==> config.mk <==
export PLATFORM = ihp-sg13g2
export DESIGN_NAME = round_scorer_flat
export DESIGN_NICKNAME = d
export VERILOG_FILES = /design/src/rtl/round_scorer_if.sv /design/src/rtl/round_scorer.sv /design/src/flat_wrapper.sv
export SDC_FILE = /design/constraint.sdc
export NUM_CORES = 1
export LEC_CHECK = 0
export ABC_CLOCK_PERIOD_IN_PS = 1900
export BUFFER_PORTS_ARGS = -buffer_cell sg13g2_buf_2
export CORE_MARGIN = 17
export CORE_UTILIZATION = 50
export CTS_CLUSTER_DIAMETER = 80
export DETAILED_ROUTE_END_ITERATION = 6
export PLACE_DENSITY = 0.71
export SLEW_MARGIN = 10
export SYNTH_ARGS = -nofsm -noshare
export SYNTH_HDL_FRONTEND = slang
export SYNTH_SLANG_ARGS = --single-unit
export TNS_END_PERCENT = 5
==> constraint.sdc <==
create_clock -name clk -period 1.9 [get_ports clk]
set_clock_uncertainty 0.1 [all_clocks]
set_input_delay 0 -clock clk [delete_from_list [all_inputs] [get_ports clk]]
set_output_delay 0 -clock clk [all_outputs]
set_load 0.005 [all_outputs]
==> src/rtl/round_scorer_if.sv <==
// Game-control bundle between the checker/prompt side (master) and round_scorer (slave).
`timescale 1ns/1ps
interface round_scorer_if;
  logic        start;
  logic        verdict_tgl;
  logic        verdict_ok;
  logic        prompt_req;
  logic        round_active;
  logic [5:0]  seconds_left;
  logic [11:0] score_bcd;
  logic [7:0]  round_num;
  logic [2:0]  lives_left;
  logic        game_over;

  modport master (
    output start, verdict_tgl, verdict_ok,
    input  prompt_req, round_active, seconds_left, score_bcd, round_num, lives_left, game_over
  );

  modport slave (
    input  start, verdict_tgl, verdict_ok,
    output prompt_req, round_active, seconds_left, score_bcd, round_num, lives_left, game_over
  );
endinterface

==> src/rtl/round_scorer.sv <==
// Switch-game sequencer: round countdown, gap timer, lives and saturating BCD score.
// Define SCORER_STREAK_BONUS_EN to enable the streak-based doubling of points per pass.
`timescale 1ns/1ps
module round_scorer #(
  parameter int CLK_HZ     = 50000000,
  parameter int ROUND_SECS = 15,
  parameter int GAP_SECS   = 5,
  parameter int LIVES      = 3
) (
  input  logic          clk,
  input  logic          reset_btn,
  round_scorer_if.slave bus
);
  localparam int PW = (CLK_HZ > 1) ? $clog2(CLK_HZ) : 1;
  localparam logic [PW-1:0] PRESC_LAST = PW'(CLK_HZ - 1);
  localparam logic [PW-1:0] PRESC_ONE  = PW'(1);

  localparam logic [2:0] S_IDLE   = 3'd0;
  localparam logic [2:0] S_PROMPT = 3'd1;
  localparam logic [2:0] S_ACTIVE = 3'd2;
  localparam logic [2:0] S_ADD    = 3'd3;
  localparam logic [2:0] S_MISS   = 3'd4;
  localparam logic [2:0] S_GAP    = 3'd5;
  localparam logic [2:0] S_OVER   = 3'd6;

  logic [2:0]    r_state;
  logic          r_prev_tgl;
  logic [PW-1:0] r_presc;
  logic          r_prompt_req;
  logic [5:0]    r_secs;
  logic [11:0]   r_score;
  logic [7:0]    r_round;
  logic [2:0]    r_lives;
  logic          r_game_over;
  logic [7:0]    r_streak;
  logic [4:0]    r_pts_left;

  logic          w_event;
  logic          w_tick;
  logic          w_timeout;
  logic [4:0]    w_pts;
  logic [11:0]   w_score_inc;
  logic [2:0]    w_lives_dec;

  assign w_event     = (bus.verdict_tgl != r_prev_tgl);
  assign w_tick      = (r_presc == PRESC_LAST);
  assign w_timeout   = w_tick && (r_secs == 6'd1);
  assign w_lives_dec = r_lives - 3'd1;

  always_comb begin
`ifdef SCORER_STREAK_BONUS_EN
    if (r_streak >= 8'd15)      w_pts = 5'd16;
    else if (r_streak >= 8'd10) w_pts = 5'd8;
    else if (r_streak >= 8'd5)  w_pts = 5'd4;
    else                        w_pts = 5'd2;
`else
    w_pts = 5'd2;
`endif
  end

  // BCD +1 with 999 as a hard ceiling.
  always_comb begin
    w_score_inc = r_score;
    if (r_score != 12'h999) begin
      if (r_score[3:0] != 4'd9) begin
        w_score_inc[3:0] = r_score[3:0] + 4'd1;
      end else begin
        w_score_inc[3:0] = 4'd0;
        if (r_score[7:4] != 4'd9) begin
          w_score_inc[7:4] = r_score[7:4] + 4'd1;
        end else begin
          w_score_inc[7:4]  = 4'd0;
          w_score_inc[11:8] = r_score[11:8] + 4'd1;
        end
      end
    end
  end

  always_ff @(posedge clk or posedge reset_btn) begin
    if (reset_btn) begin
      r_state      <= S_IDLE;
      r_prev_tgl   <= 1'b0;
      r_presc      <= '0;
      r_prompt_req <= 1'b0;
      r_secs       <= 6'd0;
      r_score      <= 12'h000;
      r_round      <= 8'd0;
      r_lives      <= 3'(LIVES);
      r_game_over  <= 1'b0;
      r_streak     <= 8'd0;
      r_pts_left   <= 5'd0;
    end else begin
      r_prev_tgl <= bus.verdict_tgl;
      r_presc    <= w_tick ? '0 : r_presc + PRESC_ONE;
      case (r_state)
        S_IDLE, S_OVER: begin
          if (bus.start) begin
            r_score     <= 12'h000;
            r_round     <= 8'd0;
            r_streak    <= 8'd0;
            r_lives     <= 3'(LIVES);
            r_game_over <= 1'b0;
            r_state     <= S_PROMPT;
          end
        end
        S_PROMPT: begin
          r_prompt_req <= ~r_prompt_req;
          r_secs       <= 6'(ROUND_SECS);
          if (r_round != 8'hFF) r_round <= r_round + 8'd1;
          r_presc      <= '0;
          r_state      <= S_ACTIVE;
        end
        S_ACTIVE: begin
          if (w_tick) r_secs <= r_secs - 6'd1;
          // A verdict arriving on the timeout cycle takes priority over the timeout.
          if (w_event && bus.verdict_ok) begin
            r_pts_left <= w_pts;
            r_state    <= S_ADD;
          end else if (w_event || w_timeout) begin
            r_state <= S_MISS;
          end
        end
        S_ADD: begin
          r_score    <= w_score_inc;
          r_pts_left <= r_pts_left - 5'd1;
          if (r_pts_left == 5'd1) begin
            if (r_streak != 8'hFF) r_streak <= r_streak + 8'd1;
            r_secs  <= 6'(GAP_SECS);
            r_presc <= '0;
            r_state <= S_GAP;
          end
        end
        S_MISS: begin
          r_streak <= 8'd0;
          r_lives  <= w_lives_dec;
          if (w_lives_dec == 3'd0) begin
            r_game_over <= 1'b1;
            r_state     <= S_OVER;
          end else begin
            r_secs  <= 6'(GAP_SECS);
            r_presc <= '0;
            r_state <= S_GAP;
          end
        end
        S_GAP: begin
          if (w_tick) begin
            r_secs <= r_secs - 6'd1;
            if (r_secs == 6'd1) r_state <= S_PROMPT;
          end
        end
        default: r_state <= S_IDLE;
      endcase
    end
  end

  assign bus.prompt_req   = r_prompt_req;
  assign bus.round_active = (r_state == S_ACTIVE);
  assign bus.seconds_left = r_secs;
  assign bus.score_bcd    = r_score;
  assign bus.round_num    = r_round;
  assign bus.lives_left   = r_lives;
  assign bus.game_over    = r_game_over;
endmodule

==> src/flat_wrapper.sv <==
// flat-port wrapper written by rule: the top's interface ports become plain ports
module round_scorer_flat 
#(
  parameter int CLK_HZ     = 50000000,
  parameter int ROUND_SECS = 15,
  parameter int GAP_SECS   = 5,
  parameter int LIVES      = 3
)
  (clk, reset_btn, bus_start, bus_verdict_tgl, bus_verdict_ok, bus_prompt_req, bus_round_active, bus_seconds_left, bus_score_bcd, bus_round_num, bus_lives_left, bus_game_over);
  round_scorer_if bus_i ();
  input  logic clk;
  input  logic reset_btn;
  input wire logic [$bits(bus_i.start)-1:0] bus_start;
  input wire logic [$bits(bus_i.verdict_tgl)-1:0] bus_verdict_tgl;
  input wire logic [$bits(bus_i.verdict_ok)-1:0] bus_verdict_ok;
  output wire logic [$bits(bus_i.prompt_req)-1:0] bus_prompt_req;
  output wire logic [$bits(bus_i.round_active)-1:0] bus_round_active;
  output wire logic [$bits(bus_i.seconds_left)-1:0] bus_seconds_left;
  output wire logic [$bits(bus_i.score_bcd)-1:0] bus_score_bcd;
  output wire logic [$bits(bus_i.round_num)-1:0] bus_round_num;
  output wire logic [$bits(bus_i.lives_left)-1:0] bus_lives_left;
  output wire logic [$bits(bus_i.game_over)-1:0] bus_game_over;
  assign bus_i.start = bus_start;
  assign bus_i.verdict_tgl = bus_verdict_tgl;
  assign bus_i.verdict_ok = bus_verdict_ok;
  assign bus_prompt_req = bus_i.prompt_req;
  assign bus_round_active = bus_i.round_active;
  assign bus_seconds_left = bus_i.seconds_left;
  assign bus_score_bcd = bus_i.score_bcd;
  assign bus_round_num = bus_i.round_num;
  assign bus_lives_left = bus_i.lives_left;
  assign bus_game_over = bus_i.game_over;
  round_scorer #(.CLK_HZ(CLK_HZ), .ROUND_SECS(ROUND_SECS), .GAP_SECS(GAP_SECS), .LIVES(LIVES)) u_core (.clk(clk), .reset_btn(reset_btn), .bus(bus_i));
endmodule
Word-level counts from Yosys, hierarchy flattened --
Index checks and enable logic that the tools add are counted.
Cells by class: reduce and logical (&&, ||, !) cells 21, multiplexer cells 33, eq/ne operators 27, bitwise logic cells 1, add/subtract/negate cells 8
Operators with widths (number):
- $mux 26 | 3
- $pmux 26 s3 | 1
- $add 26x1->26 const B | 1
- $eq 26x26->1 const B | 1
- $mux 12 | 2
- $mux 8 | 3
- $pmux 12 s2 | 1
- $pmux 6 s4 | 1
- $mux 3 | 7
- $mux 6 | 3
- $pmux 3 s6 | 1
- $ne 2x1->1 const B | 8
- $pmux 8 s2 | 1
- $add 4x1->4 const B | 3
- $mux 4 | 3
- $ne 12x12->1 const B | 1
- $pmux 5 s2 | 1
- $reduce_and 5->1 | 2
- $eq 3x3->1 const B | 3
- $reduce_and 3->1 | 3
- $add 8x1->8 const B | 1
- $ne 2x2->1 const B | 4
- $ne 4x4->1 const B | 2
- $ne 8x8->1 const B | 1
- 23 further kinds | 33
Storage, ports and cells: logic and storage cells 102, bits of input ports 5, register bits after elaboration 66, output and inout port bits 32

Longest topological paths before layout --
Gate-level depths: netlist (run 1).
depth in word-level cells 6, mapped depth 9, mapped depth without buffers 6

Worst setup path after synthesis (run 1) --
Ideal clock, no wire load.
path kind register to register, start reg u_core.r_state[1], end reg u_core.r_score[10] (netlist: u_core.bus.score_bcd[10]), library setup time 0.124 ns, period minus slack after synthesis 1.384 ns, buffers on the path 1, arrival time 1.160 ns, slack 0.516 ns, stages on the path, launching flop included 8, required time 1.676 ns, path through dfrbpq_1 buf_8 nand3b_1 nor4_2 nand4_1 and2_1 o21ai_1 o21ai_1
Between the ends: cells in the longest elaborated chain, start to end 4, elaborated cells between the ends (all ways) 11, those cells by class 6 x eq/ne; 1 x mux; 4 x reduce/logical
Ends and longest elaborated chain:
- start: declaration | RTL line round_scorer.sv:26 | logic [2:0] r_state;
- start signal: assignment | RTL line round_scorer.sv:81 | r_state <= S_IDLE;
- start signal: assignment | RTL line round_scorer.sv:103 | r_state <= S_PROMPT;
- start signal: assignment | RTL line round_scorer.sv:111 | r_state <= S_ACTIVE;
- $eq 3x3->1 or $logic_not 3->1 (tied branches) | RTL line round_scorer.sv:95 | case (r_state)
- $reduce_or 2->1 | RTL line round_scorer.sv:95
- $ne 2x2->1 (no line) or $reduce_bool 2->1 (tied branches)
- $reduce_and 5->1 (no line)
- end signal: assignment | RTL line round_scorer.sv:124 | r_score <= w_score_inc;
- end: declaration | RTL line round_scorer.sv:31 | logic [11:0] r_score;
Several ways; a longest one is shown, not always the timed one. A chain may end at the register's enable or synchronous reset.

Worst setup path after layout (run 1) --
start reg u_core.r_presc[0], end reg u_core.r_secs[5] (netlist: u_core.bus.seconds_left[5])
Between the ends: cells in the longest elaborated chain, start to end 3
Ends and longest elaborated chain:
- start: declaration | RTL line round_scorer.sv:28 | logic [PW-1:0] r_presc;
- start signal: assignment | RTL line round_scorer.sv:94 | r_presc <= w_tick ? '0 : r_presc + PRESC_ONE;
- $eq 26x26->1 | RTL line round_scorer.sv:46 | assign w_tick = (r_presc == PRESC_LAST);
- $ne 2x1->1 (no line)
- $reduce_and 4->1 (no line)
- end signal: assignment | RTL line round_scorer.sv:108 | r_secs <= 6'(ROUND_SECS);
- end signal: assignment | RTL line round_scorer.sv:114 | if (w_tick) r_secs <= r_secs - 6'd1;
- end signal: assignment | RTL line round_scorer.sv:128 | r_secs <= 6'(GAP_SECS);
- end: declaration | RTL line round_scorer.sv:30 | logic [5:0] r_secs;
Every way passes these cells.

==> results of run 1 <==
[routing by layer]
metal   global-route usage  wire length [um]  vias to the layer above  share of wire
Metal1                   -                 -                     1591              -
Metal4            0.002335               279                        0          0.026
Metal3              0.1144              4716                       55           0.44
Metal5                   0                 0                        -              0
Metal2              0.1800              5604                     1327           0.53
[cell usage in the layout, fill, tap and decap left out]
cell type,count
dfrbpq_1,66
nor2_1,57
o21ai_1,44
buf_2,36
inv_1,33
nand2_1,33
buf_1,26
xor2_1,19
nand3_1,19
a21oi_1,17
xnor2_1,16
buf_8,16
nand2b_1,13
nand4_1,10
nor2b_1,10
a22oi_1,10
or2_1,9
a21o_1,8
and2_1,8
nor4_1,7
nor3_1,6
nand3b_1,4
a221oi_1,4
and4_1,4
dlygate4sd3_1,4
or3_1,3
nor4_2,2
or4_1,2
buf_4,1
[worst paths after layout]
kind | start | endpoint | slack, ns | cells after the start
max | u_core.r_presc[0]$_DFF_PP0_ | u_core.bus.seconds_left[5]$_DFFE_PP0P_ | 0.34 | 6
min | bus_verdict_tgl | u_core.r_prev_tgl$_DFF_PP0_ | 0.04 | 2
max reg2reg | u_core.r_presc[0]$_DFF_PP0_ | u_core.bus.seconds_left[5]$_DFFE_PP0P_ | 0.34 | 6
min reg2reg | u_core.bus.prompt_req$_DFFE_PP0P_ | u_core.bus.prompt_req$_DFFE_PP0P_ | 0.18 | 1
max in group asynchronous | reset_btn | u_core.bus.round_num[3]$_DFFE_PP0P_ | 0.98 | 5
min in group asynchronous | reset_btn | u_core.r_presc[5]$_DFF_PP0_ | 0.22 | 3
[cell families (layout without fill, tap and decap cells)]
kind of cell              Yosys count  in the layout  share of synthesized area
buffers and inverters              31            116                    0.03251
DFF                                66             66                     0.5037
xor gates and xnor gates           35             35                    0.07915
and+or+nand+nor                   187            187                     0.2567
AOI/OAI and AO/OA                  83             83                     0.1280
[per-stage QoR]
stage / power [mW] / setup WS [ns] / instance area (um^2) / util
6_report: 4.744 / 0.3382 / 7363 / 0.5955
5_1_grt: 5.045 / 0.1892 / 7363 / 0.5955
4_1_cts: 4.774 / 0.3242 / 7363 / 0.5955
3_5_place_dp: 3.697 / 0.3390 / 6829 / 0.5523
3_3_place_gp: 3.666 / 0.3743 / 6829 / 0.5523
2_1_floorplan: 3.324 / 0.4378 / 6419 / -
[flip-flops by register name, indices dropped and copies added (netlist names)]
name                     cells
u_core.r_prev_tgl            1
u_core.r_state               3
u_core.r_pts_left            5
u_core.bus.score_bcd        12
u_core.bus.prompt_req        1
u_core.bus.round_num         8
u_core.bus.lives_left        3
u_core.bus.game_over         1
u_core.r_presc              26
u_core.bus.seconds_left      6
[final cells by class]
class                           instances  area [um^2]  share of cell area
Clock buffer                           17        391.9             0.05323
Clock inverter                         14        76.20             0.01035
Inverter                               19        103.4             0.01405
Multi-Input combinational cell        305         2977              0.4044
Sequential cell                        66         3233              0.4391
Timing Repair Buffer                   66        580.6             0.07886
[power groups by stage]
stage,Combinational [mW],Clock [mW],Sequential (mW)
2_1_floorplan,0.863,0,2.46
3_3_place_gp,1.17,0,2.50
3_5_place_dp,1.19,0,2.51
4_1_cts,1.20,1.08,2.49
5_1_grt,1.36,1.15,2.53
6_report,1.19,1.06,2.49
[what timing repair did]
| action | 4_1_cts | 5_1_grt |
|---|---|---|
| setup endpoints to repair | 0 | 0 |
| setup buffers | 0 | 0 |
| hold endpoints to repair | 11 | 0 |
| hold buffers | 4 | 0 |
==> results.sh, run 1 <==
export IMPL_status="finished with violations"
export IMPL_violations="fanout limit"
export IMPL_cts_path_max_buffers=2
export IMPL_wl_per_cell_um=21.77
export IMPL_yosysMostFrequentCell="dfrbpq_1"
export IMPL_drv_fanout=1
export IMPL_whs_ns=0.03746
export IMPL_path_max_fanout=8
export IMPL_via_per_inst=6.105
export IMPL_fillers=664
export IMPL_setup_viol=0
export IMPL_avgSynthCellArea_um2=15.97
export IMPL_intPower_mw=3.426
export IMPL_stdcell_count=487
export IMPL_switchingPower_mw=1.318
export IMPL_drc=0
export IMPL_cts_tree="built"
export IMPL_synth_commonest_cells="dfrbpq_1 (66), nor2_1 (57), o21ai_1 (44)"
export IMPL_fmax_mhz=640.3
export IMPL_first_global_vias=3097
export IMPL_ys_warn_count=1
export IMPL_dieHeight_um=147.3
export IMPL_antenna_found_initial=0
export IMPL_ant_nets=0
export IMPL_ys_top_cells_by_area="dfrbpq_1 (50%), nor2_1 (6.4%), o21ai_1 (6.2%)"
export IMPL_first_pass_iters=5
export IMPL_portBuffers=36
export IMPL_period_share=0.8220
export IMPL_fp_coreArea_um2=12370
export IMPL_hold_class="primary input to flop"
export IMPL_end_kind="flop"
export IMPL_root_buffer="buf_4"
export IMPL_die_x_um=147.3
export IMPL_cp_slowest_cell="nand4_1"
export IMPL_cp_num_buf_inv=0
export IMPL_synth_cells=402
export IMPL_critical_path_required_ns=2.01
export IMPL_rsz0062_at_grt="no"
export IMPL_clkPwrFrac=0.223
export IMPL_cp_data_arrival_time_ns=1.67
export IMPL_p_per_area_nw_per_um2=644.3
export IMPL_relSlewSlack=0.8631
export IMPL_start_kind="flop"
export IMPL_numCtsBuffers=17
export IMPL_yosys_area_top_type="dfrbpq_1"
export IMPL_ctsResizeCount=0
export IMPL_grt_max_degree=17
export IMPL_ios=37
export IMPL_dp_cells=452
export IMPL_n_antenna_cell=0
export IMPL_fp_row_count=29
export IMPL_max_cap_viol_count=0
export IMPL_finalCriticalPeriod_ns=1.562
export IMPL_fin_tns_setup_ns=0
export IMPL_synth_cell_types=27
export IMPL_routed_wl_mm=10.60
export IMPL_switching_share=0.2778
export IMPL_drive_gt1_frac=0.1129
export IMPL_tightest_slew_ns=0.3432
export IMPL_clkLatencyLatePin_ns=0.33
export IMPL_synth_seq_cells=66
export IMPL_p_seq_frac=0.525
export IMPL_synth_fp_nets=407
export IMPL_synth_flop_cell="dfrbpq_1"
export IMPL_drt_iter0_markers=156
export IMPL_nWellTaps=0
export IMPL_gr_total_overflow=0
export IMPL_drv_slew=0
export IMPL_globalRouteTotalUtil=0.07224
export IMPL_cts_htree_levels=4
export IMPL_syn_to_final_growth_pct=14.70
export IMPL_dr_total_vias=2973
export IMPL_nets=480
export IMPL_initial_core_util=0.5191
export IMPL_critPathTopFamily="simple AND/OR/NAND/NOR gates"
export IMPL_p_leak_nw=349.6
export IMPL_cts_sinks=66
export IMPL_clkTransAtPathRegs_ns=0.03
export IMPL_combPwrFrac=0.252
export IMPL_die_area_um2=21700
export IMPL_path_class="flop to flop"
export IMPL_grt_pass1_wl_mm=18.23
export IMPL_synth_top_area_share=0.5037
export IMPL_syn_area_um2=6419
export IMPL_max_stage_delay_ns=0.24
export IMPL_place_gp_congestion=0.4906
export IMPL_crit_chain="nand4_1, or2_1, nor4_1, o21ai_1, or2_1, o21ai_1"
export IMPL_finalHoldViolCount=0
export IMPL_ys_seq_area_frac=0.5037
export IMPL_hpwl_mm=8.027
export IMPL_vdd_drop_max_uv=7618
No activity file was read; power rests on OpenSTA's default activity.
==> run 2, diff against run 1 <==
--- a/config.mk
+++ b/config.mk
@@ -5,13 +5,13 @@
 export SDC_FILE = /design/constraint.sdc
 export NUM_CORES = 1
 export LEC_CHECK = 0
-export ABC_CLOCK_PERIOD_IN_PS = 1900
+export ABC_CLOCK_PERIOD_IN_PS = 1410
 export BUFFER_PORTS_ARGS = -buffer_cell sg13g2_buf_2
 export CORE_MARGIN = 17
 export CORE_UTILIZATION = 50
 export CTS_CLUSTER_DIAMETER = 80
 export DETAILED_ROUTE_END_ITERATION = 6
-export PLACE_DENSITY = 0.71
+export PLACE_DENSITY = 0.74
 export SLEW_MARGIN = 10
 export SYNTH_ARGS = -nofsm -noshare
 export SYNTH_HDL_FRONTEND = slang
==> constraint.sdc (replaced) <==
create_clock -name clk -period 1.41 [get_ports clk]
set_clock_uncertainty 0.1 [all_clocks]
set_input_delay 0 -clock clk [delete_from_list [all_inputs] [get_ports clk]]
set_output_delay 0 -clock clk [all_outputs]
set_load 0.005 [all_outputs]
==> run 2 against run 1 <==
Against the previous run:
- the flow still finishes with violations (fanout limit)
- utilization up 3.5 points
- global-route usage up 0.35 points
- critical path depth down 1
- sequential cell count unchanged
- first-iteration DRC count up 24%
==> results.sh, run 2 (synthesis gave the netlist of run 1 again) <==
export IMPL_routed_wl_mm=11.37
export IMPL_fp_row_count=29
export IMPL_finalCriticalPeriod_ns=1.376
export IMPL_hpwl_mm=8.585
export IMPL_path_max_fanout=5
export IMPL_ant_nets=0
export IMPL_grt_max_degree=17
export IMPL_root_buffer="buf_4"
export IMPL_layout_common_cells="dfrbpq_1 (59), buf_1 (57), nor2_1 (56), buf_2 (46), o21ai_1 (44)"
export IMPL_rrSetupSlack_ns=0.03
export IMPL_metal2_length_mm=5.827
export IMPL_nWellTaps=0
export IMPL_numCtsBuffers=17
export IMPL_drt_iter0_markers=194
export IMPL_p_per_area_nw_per_um2=851.5
export IMPL_largest_register_ffs=26
export IMPL_period_share=0.9756
export IMPL_setup_viol=0
export IMPL_fmax_mhz=727.0
export IMPL_hold_class="primary input to flop"
export IMPL_nets=522
export IMPL_drive_gt1_frac=0.1626
export IMPL_n_antenna_cell=0
export IMPL_finalHoldViolCount=0
export IMPL_cp_data_arrival_time_ns=1.47
export IMPL_place_gp_congestion=0.5029
export IMPL_wl_per_cell_um=21.48
export IMPL_rr_worst_depth=5
export IMPL_dieHeight_um=147.3
export IMPL_path_class="flop to flop"
export IMPL_max_cap_viol_count=0
export IMPL_dr_total_vias=3170
export IMPL_rr_startpoint="u_core.r_presc[22]$_DFF_PP0_"
export IMPL_cts_sinks=66
export IMPL_initial_core_util=0.5191
export IMPL_clkTransAtPathRegs_ns=0.03
export IMPL_grt_pass1_wl_mm=18.99
export IMPL_seq_area_um2=3246
export IMPL_globalRouteTotalUtil=0.07575
export IMPL_status="finished with violations"
export IMPL_vdd_drop_max_uv=12570
export IMPL_p_leak_nw=326.9
export IMPL_drv_fanout=1
export IMPL_portBuffers=36
export IMPL_wl_metal4_um=405
export IMPL_top_register="u_core.r_presc"
export IMPL_die_x_um=147.3
export IMPL_fillers=649
export IMPL_syn_to_final_growth_pct=21.37
export IMPL_drv_slew=0
export IMPL_rsz0062_at_grt="yes"
export IMPL_end_kind="flop"
export IMPL_violations="fanout limit"
export IMPL_critical_path_required_ns=1.50
export IMPL_cts_tree="built"
export IMPL_antenna_found_initial=0
export IMPL_start_kind="flop"
export IMPL_multi_input_area_um2=3061
export IMPL_fp_coreArea_um2=12370
export IMPL_min_delay_start="bus_verdict_tgl"
export IMPL_ios=37
export IMPL_first_global_vias=3193
export IMPL_clkLatencyLatePin_ns=0.33
export IMPL_die_area_um2=21700
export IMPL_layout_commonest_cell="dfrbpq_1"
export IMPL_tightest_slew_ns=0.2542
export IMPL_regToRegEndpoint="u_core.bus.seconds_left[1]$_DFFE_PP0P_"
export IMPL_drc=0
export IMPL_min_to="u_core.r_prev_tgl$_DFF_PP0_"
export IMPL_relSlewSlack=0.8986
export IMPL_gr_total_overflow=0
export IMPL_cts_path_max_buffers=2
export IMPL_place_area_um2=7074
export IMPL_design_area_um2=7791
export IMPL_cts_htree_levels=4
export IMPL_first_pass_iters=4
export IMPL_via_per_inst=5.992
export IMPL_finalPower_mw=6.634
export IMPL_hold_path_depth=2
export IMPL_wl_metal3_mm=5.131
## run 2: cell count changes in the layout (fill, tap and decap cells not counted), moves of 5 or more
cell	delta
buf_1	+31
buf_2	+10
dfrbpq_1	-7
dfrbpq_2	+7
nor4_1	-5
nor4_2	+5
## run 2: cell type report
| class | count | share of cell area |
|---|---|---|
| timing repair buffer | 108 | 0.1169 |
| inverter | 19 | 0.01351 |
| clock inverter | 14 | 0.009781 |
| clock buffer | 17 | 0.05030 |
| multi-input combinational | 305 | 0.3929 |
| sequential | 66 | 0.4166 |
## run 2: what timing repair did
item                       CTS  global route
pin swaps                    1            26
setup endpoints to repair    3            40
hold buffers                 4             0
resized for setup            0            23
setup buffers                2             9
hold endpoints to repair     9             0
## run 2: where the power goes
part	internal [mW]	switching, mW
Sequential	3.08	0.248
Clock	0.884	0.539
Combinational	0.811	1.07
## run 2: per-stage QoR
| step | std cells | TNS [ns] | util | hold slack (ns) | setup WS, ns |
|---|---|---|---|---|---|
| after global routing | 529 | -0.1299 | 0.6301 | 0.01638 | -0.02854 |
| after floorplan | 402 | 0 | - | -0.06777 | 0.02595 |
| after global placement | 484 | 0 | 0.5721 | 0.002168 | 0.02544 |
| after CTS | 521 | 0 | 0.6164 | 0.03559 | 0.01776 |
| final | 529 | 0 | 0.6301 | 0.04332 | 0.03442 |
| after detailed placement | 484 | -0.02473 | 0.5721 | 0.004048 | -0.01039 |
## run 2: critical path, cell delays in order (launching register included)
cell      delay, ns
dfrbpq_2       0.19
and4_1         0.18
nand4_1        0.17
or4_1          0.32
a21o_1         0.14
a221oi_1       0.13
## run 2: worst max-delay path by stage
| stage | slack [ns] | depth (start not counted) | endpoint | startpoint |
|---|---|---|---|---|
| floorplan | 0.03 | 7 | u_core.bus.score_bcd[10]$_DFFE_PP0P_ | u_core.r_state[1]$_DFFE_PP0P_ |
| global placement | 0.03 | 7 | u_core.bus.seconds_left[0]$_DFFE_PP0P_ | u_core.r_presc[18]$_DFF_PP0_ |
| detailed placement | -0.01 | 7 | u_core.bus.seconds_left[5]$_DFFE_PP0P_ | u_core.r_presc[2]$_DFF_PP0_ |
| CTS | 0.02 | 6 | u_core.bus.score_bcd[7]$_DFFE_PP0P_ | u_core.r_state[2]$_DFFE_PP0P_ |
| global route | -0.03 | 6 | u_core.r_state[2]$_DFFE_PP0P_ | u_core.r_presc[22]$_DFF_PP0_ |
| finish | 0.03 | 5 | u_core.bus.seconds_left[1]$_DFFE_PP0P_ | u_core.r_presc[22]$_DFF_PP0_ |
## run 2: metal layers
metal | part of all wire | up-vias | global-route usage
Metal4 | 0.036 | 0 | 0.0002123
Metal2 | 0.51 | 1417 | 0.1913
Metal3 | 0.45 | 71 | 0.1198
Metal1 | - | 1682 | -
Metal5 | 0 | - | 0
==> run 3, diff against run 2 <==
--- a/config.mk
+++ b/config.mk
@@ -12,6 +12,7 @@
 export CTS_CLUSTER_DIAMETER = 80
 export DETAILED_ROUTE_END_ITERATION = 6
 export PLACE_DENSITY = 0.74
+export SETUP_SLACK_MARGIN = 0.2
 export SLEW_MARGIN = 10
 export SYNTH_ARGS = -nofsm -noshare
 export SYNTH_HDL_FRONTEND = slang
==> run 3 against run 2 <==
Against the previous run:
- the flow still finishes with violations (fanout limit)
- critical path depth grew 1
- register-to-register slack is essentially flat
- hold slack is essentially flat
- sequential share of layout area shrank 1.4 points
- combinational power grew 17%
- utilization grew 2.6 points
- via count grew 3.6%
- fmax grew 0.46%
==> results.sh, run 3 (synthesis gave the netlist of run 1 again) <==
export IMPL_max_cap_viol_count=0
export IMPL_violations="fanout limit"
export IMPL_cp_data_arrival_time_ns=1.45
export IMPL_nets=542
export IMPL_whs_ns=0.04302
export IMPL_largest_register_ffs=26
export IMPL_grt_busiest_layer="Metal2"
export IMPL_drv_fanout=1
export IMPL_syn_to_final_growth_pct=26.34
export IMPL_place_gp_congestion=0.5029
export IMPL_portBuffers=36
export IMPL_vdd_drop_max_uv=10750
export IMPL_design_area_um2=8110
export IMPL_grt_util_metal4=0.0004245
export IMPL_status="finished with violations"
export IMPL_rsz0062_at_grt="yes"
export IMPL_drv_slew=0
export IMPL_hpwl_mm=8.585
export IMPL_gr_total_overflow=0
export IMPL_layout_commonest_cell="buf_1"
export IMPL_die_x_um=147.3
export IMPL_drt_iter0_markers=229
export IMPL_fp_coreArea_um2=12370
export IMPL_timing_final_ws_setup_ns=0.04071
export IMPL_antenna_found_initial=0
export IMPL_cts_tree="built"
export IMPL_grtUsagemetal3=0.1206
export IMPL_use_metal2=0.1921
export IMPL_fp_row_count=29
export IMPL_layout_common_cells="buf_1 (67), dfrbpq_1 (50), buf_2 (49), nor2_1 (44), o21ai_1 (44)"
export IMPL_cts_htree_levels=4
export IMPL_grt_pass1_wl_mm=19.12
export IMPL_wl_per_cell_um=22.14
export IMPL_drive_gt1_frac=0.2277
export IMPL_start_kind="flop"
export IMPL_clkTransAtPathRegs_ns=0.03
export IMPL_end_kind="flop"
export IMPL_ios=37
export IMPL_drc=0
export IMPL_dieHeight_um=147.3
export IMPL_globalRouteTotalUtil=0.07621
export IMPL_switching_share=0.2825
export IMPL_p_leak_nw=315.5
export IMPL_place_ws_ns=-0.01039
export IMPL_hold_class="primary input to flop"
export IMPL_switchingPower_mw=1.969
export IMPL_n_antenna_cell=0
export IMPL_grt_max_degree=17
export IMPL_cts_sinks=66
export IMPL_first_pass_iters=4
export IMPL_via_per_inst=5.984
export IMPL_critical_path_required_ns=1.49
export IMPL_rr_worst_depth=6
export IMPL_relSlewSlack=0.8954
export IMPL_numCtsBuffers=17
export IMPL_finalHoldViolCount=0
export IMPL_path_class="flop to flop"
export IMPL_p_seq_frac=0.479
export IMPL_dr_total_vias=3285
export IMPL_combPwrFrac=0.316
export IMPL_p_per_area_nw_per_um2=859.1
export IMPL_period_share=0.9711
export IMPL_tightest_slew_ns=0.2622
export IMPL_clkPwrFrac=0.205
export IMPL_cts_path_max_buffers=2
export IMPL_path_max_fanout=5
export IMPL_finalCriticalPeriod_ns=1.369
export IMPL_hold_path_depth=2
export IMPL_clkLatencyLatePin_ns=0.33
export IMPL_place_area_um2=7074
export IMPL_intPower_mw=4.999
export IMPL_root_buffer="buf_4"
export IMPL_routed_wl_mm=12.15
export IMPL_first_global_vias=3206
export IMPL_fmax_mhz=730.3
export IMPL_ant_nets=0
export IMPL_setup_viol=0
export IMPL_die_area_um2=21700
export IMPL_nWellTaps=0
export IMPL_top_register="u_core.r_presc"
export IMPL_initial_core_util=0.5191
-- run 3: changes by cell type in the layout (fill, tap and decap cells not counted), moves of 2 or more --
| cell | change |
|---|---|
| nor2_1 | -12 |
| nor2_2 | +12 |
| buf_1 | +10 |
| dfrbpq_1 | -9 |
| dfrbpq_2 | +9 |
| buf_8 | +4 |
| buf_2 | +3 |
| buf_4 | +3 |
| and2_1 | -2 |
| and2_2 | +2 |
| nand2b_1 | -2 |
| nand2b_2 | +2 |
| nor2b_1 | -2 |
| nor2b_2 | +2 |
-- run 3: layer usage --
metal	share of wire	up-vias	wire length (um)
Metal4	0.032	0	391
Metal1	-	1719	-
Metal5	0	-	0
Metal3	0.43	70	5286
Metal2	0.53	1496	6477
-- run 3: what timing repair did --
item                       CTS  global route
pin swaps                   17            37
gates resized for setup     12            59
hold endpoints to repair     9             0
setup endpoints to repair   55            64
setup buffers               10            20
hold buffers                 4             0
-- run 3: path summary, 6_finish.rpt --
path,from,slack (ns),endpoint
setup / recovery,u_core.r_presc[9]$_DFF_PP0_,0.04,u_core.bus.seconds_left[3]$_DFFE_PP0P_
hold / removal,bus_verdict_tgl,0.04,u_core.r_prev_tgl$_DFF_PP0_
setup reg to reg,u_core.r_presc[9]$_DFF_PP0_,0.04,u_core.bus.seconds_left[3]$_DFFE_PP0P_
hold reg to reg,u_core.bus.prompt_req$_DFFE_PP0P_,0.19,u_core.bus.prompt_req$_DFFE_PP0P_
max in group asynchronous,reset_btn,0.53,u_core.r_presc[10]$_DFF_PP0_
min in group asynchronous,reset_btn,0.35,u_core.r_presc[5]$_DFF_PP0_
-- run 3: critical path: stages, from the launching register on --
cell and delay [ns]:
dfrbpq_2 0.20, nor4_2 0.16, nand4_1 0.17, or4_1 0.31
nand2_1 0.08, nor2_1 0.06, nor4_2 0.14
-- run 3: power by group through the flow --
stage               Combinational [mW]  Sequential, mW  Clock, mW
global route                      2.44            3.38       1.55
detailed placement                1.77            3.34          0
CTS                               1.84            3.32       1.46
global placement                  1.73            3.33          0
finish                            2.20            3.34       1.43
floorplan                         1.16            3.31          0
-- run 3: area by class of cell --
type / count / area, um^2
clock buffers: 17 / 391.9
clock inverters: 14 / 76.20
fillers: 622 / 4255
inverters: 19 / 107.1
multi-input cells: 305 / 3124
flip-flops and latches: 66 / 3262
repair buffers: 128 / 1149
-- run 3: through the flow --
stage / TNS (ns) / std cells / utilization / power (mW)
floorplan: 0 / 402 / - / 4.476
global placement: 0 / 484 / 0.5721 / 5.062
detailed placement: -0.02473 / 484 / 0.5721 / 5.107
CTS: 0 / 529 / 0.6247 / 6.615
global route: -0.2210 / 549 / 0.6559 / 7.373
finish: 0 / 549 / 0.6559 / 6.968
